$ cat src/rtl/execute_m.sv
// Execute stage: single-cycle ALU with operand forwarding, plus a multi-cycle
// multiplier and restoring divider sequenced by an IDLE/MUL/DIV state machine.
package execute_pkg;
    typedef enum logic [4:0] {
        ALU_ADD, ALU_SUB, ALU_SLL, ALU_SLT, ALU_SLTU, ALU_XOR, ALU_SRL, ALU_SRA,
        ALU_OR, ALU_AND, ALU_ADDI, ALU_LUI,
        ALU_MUL, ALU_MULH, ALU_MULHSU, ALU_MULHU,
        ALU_DIV, ALU_DIVU, ALU_REM, ALU_REMU
    } alu_ctrl_e;
endpackage

module execute_m
    import execute_pkg::*;
#(
    parameter int XLEN     = 32,
    parameter int MUL_LAT  = 2,
    parameter int DIV_BITS = 1
) (
    input  logic            clk_i,
    input  logic            rstn_i,
    input  logic            valid_i,
    input  alu_ctrl_e       op_i,
    input  logic [1:0]      forwardA_i,
    input  logic [1:0]      forwardB_i,
    input  logic [XLEN-1:0] rs1_data_i,
    input  logic [XLEN-1:0] rs2_data_i,
    input  logic [XLEN-1:0] forwM_data_i,
    input  logic [XLEN-1:0] forwW_data_i,
    input  logic [XLEN-1:0] imm_i,
    input  logic [4:0]      rd_addr_i,
    input  logic            flush_i,
    output logic            stall_o,
    output logic            valid_o,
    output logic [XLEN-1:0] rd_data_o,
    output logic [4:0]      rd_addr_o,
    output logic            rd_wr_ena_o
);
    localparam int DIV_CYC = XLEN / DIV_BITS;
    localparam int CW      = $clog2(DIV_CYC);
    localparam int SHW     = $clog2(XLEN);

    typedef enum logic [1:0] {S_IDLE, S_MUL, S_DIV} state_e;

    state_e            r_state;
    logic [CW-1:0]     r_cnt;
    logic [XLEN-1:0]   r_opa;
    logic [XLEN-1:0]   r_opb;
    logic [XLEN-1:0]   r_rem;
    logic [4:0]        r_rd;
    logic              r_mul_hi;
    logic              r_a_sx;
    logic              r_b_sx;
    logic              r_is_rem;
    logic              r_neg_q;
    logic              r_neg_r;
    logic              r_valid;
    logic [XLEN-1:0]   r_rd_data;
    logic [4:0]        r_rd_addr;
    logic              r_wr_ena;

    logic [XLEN-1:0]   w_op_a;
    logic [XLEN-1:0]   w_op_b;
    logic [XLEN-1:0]   w_alu_res;
    logic [XLEN-1:0]   w_special_res;
    logic [XLEN-1:0]   w_min_neg;
    logic              w_is_mul;
    logic              w_is_div;
    logic              w_is_rem_op;
    logic              w_div_signed;
    logic              w_a_neg;
    logic              w_b_neg;
    logic              w_div_zero;
    logic              w_div_ovf;
    logic              w_div_special;
    logic              w_mc_op;
    logic [2*XLEN-1:0] w_mul_a;
    logic [2*XLEN-1:0] w_mul_b;
    logic [2*XLEN-1:0] w_prod;
    logic [XLEN-1:0]   w_mul_res;
    logic [XLEN-1:0]   w_quo_fix;
    logic [XLEN-1:0]   w_rem_fix;
    logic [XLEN-1:0]   w_div_res;

    always_comb begin
        w_op_a = rs1_data_i;
        w_op_b = rs2_data_i;
        case (forwardA_i)
            2'b01:   w_op_a = forwW_data_i;
            2'b10:   w_op_a = forwM_data_i;
            default: w_op_a = rs1_data_i;
        endcase
        case (forwardB_i)
            2'b01:   w_op_b = forwW_data_i;
            2'b10:   w_op_b = forwM_data_i;
            default: w_op_b = rs2_data_i;
        endcase
    end

    always_comb begin
        w_alu_res = '0;
        case (op_i)
            ALU_ADD:  w_alu_res = w_op_a + w_op_b;
            ALU_SUB:  w_alu_res = w_op_a - w_op_b;
            ALU_SLL:  w_alu_res = w_op_a << w_op_b[SHW-1:0];
            ALU_SLT:  w_alu_res = {{(XLEN-1){1'b0}}, ($signed(w_op_a) < $signed(w_op_b))};
            ALU_SLTU: w_alu_res = {{(XLEN-1){1'b0}}, (w_op_a < w_op_b)};
            ALU_XOR:  w_alu_res = w_op_a ^ w_op_b;
            ALU_SRL:  w_alu_res = w_op_a >> w_op_b[SHW-1:0];
            ALU_SRA:  w_alu_res = $unsigned($signed(w_op_a) >>> w_op_b[SHW-1:0]);
            ALU_OR:   w_alu_res = w_op_a | w_op_b;
            ALU_AND:  w_alu_res = w_op_a & w_op_b;
            ALU_ADDI: w_alu_res = w_op_a + imm_i;
            ALU_LUI:  w_alu_res = imm_i;
            default:  w_alu_res = '0;
        endcase
    end

    assign w_is_mul      = op_i inside {ALU_MUL, ALU_MULH, ALU_MULHSU, ALU_MULHU};
    assign w_is_div      = op_i inside {ALU_DIV, ALU_DIVU, ALU_REM, ALU_REMU};
    assign w_is_rem_op   = (op_i == ALU_REM) | (op_i == ALU_REMU);
    assign w_div_signed  = (op_i == ALU_DIV) | (op_i == ALU_REM);
    assign w_a_neg       = w_div_signed & w_op_a[XLEN-1];
    assign w_b_neg       = w_div_signed & w_op_b[XLEN-1];
    assign w_min_neg     = {1'b1, {(XLEN-1){1'b0}}};
    assign w_div_zero    = (w_op_b == '0);
    assign w_div_ovf     = w_div_signed & (w_op_a == w_min_neg) & (&w_op_b);
    assign w_div_special = w_is_div & (w_div_zero | w_div_ovf);
    assign w_mc_op       = w_is_mul | (w_is_div & ~w_div_special);

    // Zero divisor and signed overflow finish in one cycle with fixed results
    always_comb begin
        if (w_div_zero) w_special_res = w_is_rem_op ? w_op_a : '1;
        else            w_special_res = w_is_rem_op ? '0 : w_op_a;
    end

    assign w_mul_a   = {{XLEN{r_a_sx & r_opa[XLEN-1]}}, r_opa};
    assign w_mul_b   = {{XLEN{r_b_sx & r_opb[XLEN-1]}}, r_opb};
    assign w_prod    = w_mul_a * w_mul_b;
    assign w_mul_res = r_mul_hi ? w_prod[2*XLEN-1:XLEN] : w_prod[XLEN-1:0];

    // r_opa doubles as the dividend/quotient shift register during a divide
    logic [XLEN-1:0] w_rem_s [DIV_BITS+1];
    logic [XLEN-1:0] w_quo_s [DIV_BITS+1];
    assign w_rem_s[0] = r_rem;
    assign w_quo_s[0] = r_opa;

    generate
        for (genvar gi = 0; gi < DIV_BITS; gi++) begin : g_div_step
            logic [XLEN:0] w_sh;
            logic [XLEN:0] w_diff;
            logic          w_ge;
            assign w_sh           = {w_rem_s[gi], w_quo_s[gi][XLEN-1]};
            assign w_diff         = w_sh - {1'b0, r_opb};
            assign w_ge           = ~w_diff[XLEN];
            assign w_rem_s[gi+1]  = w_ge ? w_diff[XLEN-1:0] : w_sh[XLEN-1:0];
            assign w_quo_s[gi+1]  = {w_quo_s[gi][XLEN-2:0], w_ge};
        end
    endgenerate

    assign w_quo_fix = r_neg_q ? -w_quo_s[DIV_BITS] : w_quo_s[DIV_BITS];
    assign w_rem_fix = r_neg_r ? -w_rem_s[DIV_BITS] : w_rem_s[DIV_BITS];
    assign w_div_res = r_is_rem ? w_rem_fix : w_quo_fix;

    assign stall_o = rstn_i & ~flush_i &
                     (((r_state == S_IDLE) & valid_i & w_mc_op) |
                      ((r_state != S_IDLE) & (r_cnt != '0)));

    always_ff @(posedge clk_i or negedge rstn_i) begin
        if (!rstn_i) begin
            r_state   <= S_IDLE;
            r_cnt     <= '0;
            r_opa     <= '0;
            r_opb     <= '0;
            r_rem     <= '0;
            r_rd      <= '0;
            r_mul_hi  <= 1'b0;
            r_a_sx    <= 1'b0;
            r_b_sx    <= 1'b0;
            r_is_rem  <= 1'b0;
            r_neg_q   <= 1'b0;
            r_neg_r   <= 1'b0;
            r_valid   <= 1'b0;
            r_rd_data <= '0;
            r_rd_addr <= '0;
            r_wr_ena  <= 1'b0;
        end else begin
            r_valid   <= 1'b0;
            r_rd_data <= '0;
            r_rd_addr <= '0;
            r_wr_ena  <= 1'b0;
            if (flush_i) begin
                r_state <= S_IDLE;
                r_cnt   <= '0;
            end else begin
                case (r_state)
                    S_IDLE: begin
                        if (valid_i) begin
                            if (w_is_mul) begin
                                r_state  <= S_MUL;
                                r_cnt    <= CW'(MUL_LAT - 1);
                                r_opa    <= w_op_a;
                                r_opb    <= w_op_b;
                                r_rd     <= rd_addr_i;
                                r_mul_hi <= (op_i != ALU_MUL);
                                r_a_sx   <= (op_i == ALU_MULH) | (op_i == ALU_MULHSU);
                                r_b_sx   <= (op_i == ALU_MULH);
                            end else if (w_is_div && !w_div_special) begin
                                r_state  <= S_DIV;
                                r_cnt    <= CW'(DIV_CYC - 1);
                                r_opa    <= w_a_neg ? -w_op_a : w_op_a;
                                r_opb    <= w_b_neg ? -w_op_b : w_op_b;
                                r_rem    <= '0;
                                r_rd     <= rd_addr_i;
                                r_is_rem <= w_is_rem_op;
                                r_neg_q  <= w_a_neg ^ w_b_neg;
                                r_neg_r  <= w_a_neg;
                            end else begin
                                r_valid   <= 1'b1;
                                r_rd_data <= w_is_div ? w_special_res : w_alu_res;
                                r_rd_addr <= rd_addr_i;
                                r_wr_ena  <= (rd_addr_i != 5'd0);
                            end
                        end
                    end
                    S_MUL: begin
                        if (r_cnt != '0) begin
                            r_cnt <= r_cnt - 1'b1;
                        end else begin
                            r_state   <= S_IDLE;
                            r_valid   <= 1'b1;
                            r_rd_data <= w_mul_res;
                            r_rd_addr <= r_rd;
                            r_wr_ena  <= (r_rd != 5'd0);
                        end
                    end
                    S_DIV: begin
                        r_opa <= w_quo_s[DIV_BITS];
                        r_rem <= w_rem_s[DIV_BITS];
                        if (r_cnt != '0) begin
                            r_cnt <= r_cnt - 1'b1;
                        end else begin
                            r_state   <= S_IDLE;
                            r_valid   <= 1'b1;
                            r_rd_data <= w_div_res;
                            r_rd_addr <= r_rd;
                            r_wr_ena  <= (r_rd != 5'd0);
                        end
                    end
                    default: r_state <= S_IDLE;
                endcase
            end
        end
    end

    assign valid_o     = r_valid;
    assign rd_data_o   = r_rd_data;
    assign rd_addr_o   = r_rd_addr;
    assign rd_wr_ena_o = r_wr_ena;

endmodule

$ cat config.mk
export PLATFORM = ihp-sg13g2
export DESIGN_NAME = execute_m
export DESIGN_NICKNAME = d
export VERILOG_FILES = /design/src/rtl/execute_m.sv
export SDC_FILE = /design/constraint.sdc
export NUM_CORES = 2
export LEC_CHECK = 0
export ABC_CLOCK_PERIOD_IN_PS = 12700
export BUFFER_PORTS_ARGS = -buffer_cell sg13g2_buf_1
export CORE_ASPECT_RATIO = 2
export CORE_MARGIN = 20
export CORE_UTILIZATION = 33
export CTS_CLUSTER_SIZE = 5
export DETAILED_ROUTE_END_ITERATION = 8
export GPL_TIMING_DRIVEN = 0
export PLACE_DENSITY = 0.56
export SYNTH_ARGS = -nofsm -noshare
export SYNTH_HDL_FRONTEND = slang
export SYNTH_SLANG_ARGS = --single-unit
export TNS_END_PERCENT = 20
$ cat constraint.sdc
create_clock -name clk_i -period 12.7 [get_ports clk_i]
set_input_delay 2.54 -clock clk_i [delete_from_list [all_inputs] [get_ports clk_i]]
set_output_delay 2.54 -clock clk_i [all_outputs]
set_load 0.005 [all_outputs]
# Word-level counts from Yosys, hierarchy flattened
# Index checks and enable logic that the tools add are counted.
# word_totals
in_bits,178
out_inout_bits,40
reg_bits,153
# classes
n_reduce_logical,23
mux,63
n_bitwise,27
eq_ne,35
addsub,9
magnitude_cmp,2
multipliers,1
n_shift,3
# op_table
cell,count
$mux W32,25
$pmux W32 S12,1
$pmux W32 S2,4
$neg A32 Y32,4
$pmux W32 S3,1
$add A32 B32 Y32,2
$lt A32 B32 Y1,2
$mul A33 B33 Y64,1
$mux W5,12
$eq A5 B4 Y1 const B,8
$sub A33 B32 Y33,1
$and A32 B32 Y32,1
$eq A32 B32 Y1 const B,1
$logic_not A32 Y1,1
$or A32 B32 Y32,1
$reduce_and A32 Y1,1
$shl A32 B5 Y32,1
$shr A32 B5 Y32,1
$sshr A32 B5 Y32,1
$sub A32 B32 Y32,1
$xor A32 B32 Y32,1
$eq A5 B3 Y1 const B,4
$eq A5 B5 Y1 const B,4
$pmux W5 S2,2
other kinds (32),82

# Depth between registers and ports, before layout
# depth
word_depth,14
ltp_mapped,51
ltp_nobuf,36

# Least setup slack after synthesis
# No wires, ideal clock.
# synth_timing
path_kind,input to output
startpoint,input port forwardB_i[1]
endpoint,output port stall_o
arrival_ns,6.366
path_slack_ns,3.794
required_ns,10.160
path_stages,40
cell_sequence,buf_4 -> buf_4 -> mux2_1 -> mux2_1 -> buf_4 -> nor2_1 -> and2_1 -> buf_1 -> and2_1 -> buf_1 -> nand2b_1 -> or3_1 -> buf_1 -> nand3b_1 -> or2_1 -> nor2_1 -> nand3_1 -> buf_1 -> (+4 left out) -> nand2_1 -> nor2_1 -> nand2_1 -> nor3_1 -> nor2b_1 -> nor2b_1 -> nor2b_1 -> nand2b_1 -> or2_1 -> buf_1 -> nand2b_1 -> buf_4 -> nand2_1 -> a21oi_1 -> nor2b_1 -> nor2_1 -> a21oi_1 -> nor3_1
# synth_via
elab_chain_len,12
# synth_rtl
element,line,text
start: declaration,24,"input logic [1:0] forwardB_i,"
$eq A2 B2 Y1 or $eq A2 B1 Y1 (tied branches),92,case (forwardB_i)
$pmux W32 S2 (*),92,
$reduce_and A32 Y1,126,assign w_div_ovf = w_div_signed & (w_op_a == w_min_neg) & (&w_op_b);
$and A1 B1 Y1,126,
$or A1 B1 Y1 (*),127,assign w_div_special = w_is_div & (w_div_zero | w_div_ovf);
$and A1 B1 Y1 (*),127,
$not A1 Y1 (*),128,assign w_mc_op = w_is_mul | (w_is_div & ~w_div_special);
$and A1 B1 Y1 (*),128,
$or A1 B1 Y1 (*),128,
$and A1 B1 Y1 (*),165,(((r_state == S_IDLE) & valid_i & w_mc_op) |
$or A1 B1 Y1 (*),165,
$and A1 B1 Y1 (*),164,assign stall_o = rstn_i & ~flush_i &
end: declaration,32,"output logic stall_o,"
# Every way passes the cells marked *; elsewhere a longest branch is shown, timed or not.

# Worst setup path after layout
# Ends and elaborated chain as after synthesis.

==> metrics.md <==
| Metric | Value |
|---|---|
| Status | `complete, but fails checks` |
| Failing checks | `max-fanout violations` |
| Filler Cells Inserted | `29100` |
| Clock skew | `22.31 ps` |
| Syn-to-layout area delta | `6.339%` |
| Die height | `957.1 um` |
| Mapped Avg Cell Area | `10.73 um2` |
| Critical Path Start Type | `input port` |
| Initial DRC count | `12700` |
| Maximum clock path buffer count | `3` |
| Post-CTS sizing | `0` |
| Mux cell area share after synthesis | `3.729%` |
| Syn nets | `13110` |
| # nets final | `14060` |
| Worst-path clk slew | `20 ps` |
| Via count | `99440` |
| Actual slew at the worst max-slew pin | `949.4 ps` |
| Post-Layout Inst Area | `147600 um2` |
| Metal3 routed WL | `162500 um` |
| Global route overflow | `0` |
| Root buffer cell | `buf_16` |
| Crit share post-route | `89.98%` |
| Most common cell after layout, fill and taps aside | `nand2_1` |
| Yosys warns | `1` |
| Placed Instances | `13830` |
| Mapped Area | `138800 um2` |
| Final Max Slew Viols | `0` |
| Boundary pin count | `218` |
| Simple-gate share of the synthesized area | `30.68%` |
| Die area | `477200 um2` |
| Sequential area share after synthesis | `5.401%` |
| Drt total wl | `582600 um` |
| Crit Path Class | `input port to output pin` |
| Compound-Gate Fraction of Synth Area | `20.86%` |
| Area of the multi-input gates | `113600 um2` |
| GRT Util Overall | `15.13%` |
| Cts hold-fix bufs | `0` |
| Via density | `7.160` |
| Pin count of the biggest net entering global routing | `17` |
| Antenna viol nets, final | `0` |
| Crit path max fanout | `8` |
| Max-slew headroom | `62.14%` |
| GPL Wtd Cong | `0.6803` |
| Unrepaired setup endpoints after global routing | `no` |
| Syn Inst Count | `12930` |
| First-pass GRT wire length | `776300 um` |
| Row count | `241` |
| Main synth FF type | `dfrbpq_1` |
| N_taps | `0` |
| Hold WC Path Type | `flop to flop` |
| Final Critical Period | `11430 ps` |
| Layout cell share with drive strength beyond 1 | `4.472%` |
| CTS tree | `built` |
| XOR/XNOR Fraction of Synth Area | `26.61%` |
| Setup bufs post-CTS | `0` |
| Register bit total from synthesis | `153` |
| CP Data Required Time | `10160 ps` |
| Avg WL per Cell | `41.95 um` |
| Max-fanout violation count | `1` |
| Number of max-cap violations | `0` |
| Wire length on Metal2 | `264200 um` |
| Initial antenna violation count | `7` |
| Final setup vio count | `0` |
| Pre-antenna DRT Iters | `5` |
| Initial Utilization | `33.23%` |
| Detailed-route DRC error count | `0` |
| Non-Filler Instances | `13890` |
| Metal4 routed WL | `153500 um` |
| Combinational family with the most area after synthesis | `simple AND/OR/NAND/NOR gates` |
| Netlist cell types | `39` |
| CTS Buf Count | `49` |
| Worst skew pair latency | `320 ps` |
| Post-DP HPWL | `517900 um` |
| Worst Path Arrival | `8890 ps` |
| I/O Buffers | `208` |
| Most numerous cell on the critical path | `buf_1` |
| Hold Vio Cnt, Final | `0` |
| H-tree depth | `5` |
| CP max-delay cell | `nor4_1` |
| Placed instance area | `145300 um2` |
| Die width | `498.6 um` |
| Setup TNS | `0 ps` |
| F_max | `0.08751 GHz` |
| Vias in the first global route | `83470` |
| Clk sinks | `153` |
| Critical Path Max Stage Delay | `450 ps` |
| Register area | `7495 um2` |
| Commonest cells after routing, fill and taps aside | `nand2_1, buf_1, xnor2_1` |
| Critical Path End Type | `output pin` |
| Core area | `417600 um2` |
[synth_stat cells, types with 4 or more instances]
master / instances / area, um2
inv_1: 259 / 1410
nor3_2: 5 / 81.65
a22oi_1: 263 / 2853
or2_1: 265 / 2404
nor4_1: 21 / 228.6
nor3_1: 147 / 1334
buf_4: 113 / 1640
nand2_1: 2106 / 15280
nand2_2: 18 / 196.0
mux2_1: 282 / 5117
xor2_1: 601 / 8724
buf_2: 236 / 2141
nor2_2: 4 / 43.55
nor4_2: 5 / 108.9
a221oi_1: 157 / 2279
nand4_1: 222 / 2417
a21oi_1: 860 / 7802
o21ai_1: 1398 / 12680
nand3_1: 225 / 2041
or4_1: 15 / 217.7
xnor2_1: 1943 / 28200
buf_16: 34 / 1542
and3_1: 42 / 533.4
nor2_1: 1086 / 7882
nand3b_1: 34 / 431.8
a21oi_2: 12 / 174.2
nor2b_1: 213 / 1932
and4_1: 34 / 493.5
buf_8: 141 / 3326
nand2b_1: 324 / 2939
a21o_1: 249 / 3162
buf_1: 1044 / 7577
dfrbpq_1: 153 / 7495
or3_1: 63 / 800.2
and2_1: 351 / 3184
[per-layer routing]
layer	share of wire (%)	global-route usage, %	vias up
Metal3	28	14.77	8338
Metal1	-	-	44220
Metal2	45	39.73	46360
Metal4	26	9.528	514
Metal5	0.41	0.003516	-
[registers in the layout, summed over array words and instances, names as in the netlist, 2 cells and up]
| register | flops |
|---|---|
| rd_addr_o | 5 |
| r_cnt | 5 |
| r_opa | 32 |
| r_rem | 32 |
| r_opb | 32 |
| r_state | 2 |
| r_rd | 5 |
| rd_data_o | 32 |
[critical path, delay by kind of cell]
| kind | cells | cell delay, ps |
|---|---|---|
| and+or+nand+nor | 8 | 1410 |
| AOI/OAI and AO/OA | 3 | 540 |
| buffers and inverters | 22 | 4200 |
| muxes | 1 | 150 |
[path summary, 6_finish.rpt]
path | startpoint | end | slack, ps | depth (start not counted)
worst min register to register | r_cnt[2] | r_cnt[2] | 310 | 2
worst max-delay path | forwardB_i[1] | stall_o | 1270 | 34
worst min-delay path | r_cnt[2] | r_cnt[2] | 310 | 2
worst max register to register | r_opa[0] | rd_data_o[31] | 2920 | 51
max in group asynchronous | rstn_i | r_opb[29] | 8830 | 6
min in group asynchronous | rstn_i | rd_data_o[7] | 3050 | 3
[metrics by stage]
step	worst slack (ps)	hold slack (ps)	util (%)
3_3_place_gp	2134	299.3	33.60
4_1_cts	1460	304.5	35.34
3_5_place_dp	1476	297.0	34.80
6_report	1273	308.4	35.34
5_1_grt	1006	313.6	35.34
2_1_floorplan	3794	270.0	-
[cells by family (layout without fill, tap and decap cells)]
| group | after synthesis | after routing |
|---|---|---|
| DFF | 153 | 153 |
| xor gates and xnor gates | 2544 | 2544 |
| muxes | 284 | 284 |
| and+or+nand+nor | 5182 | 5182 |
| AOI/OAI and AO/OA | 2939 | 2939 |
| buffers and inverters | 1828 | 2784 |
| other | 0 | 1 |
[layout make-up]
type	instances	area share, %
Timing Repair Buffer	900	4.426
Antenna cell	1	0.003688
Multi-Input combinational cell	10950	77.01
Clock inverter	7	0.02582
Buffer	1568	10.99
Sequential cell	153	5.079
Clock buffer	49	1.506
Inverter	260	0.9602
Power is not shown: default switching activity piles up to over one toggle a cycle in this logic, so the estimate is an artifact.
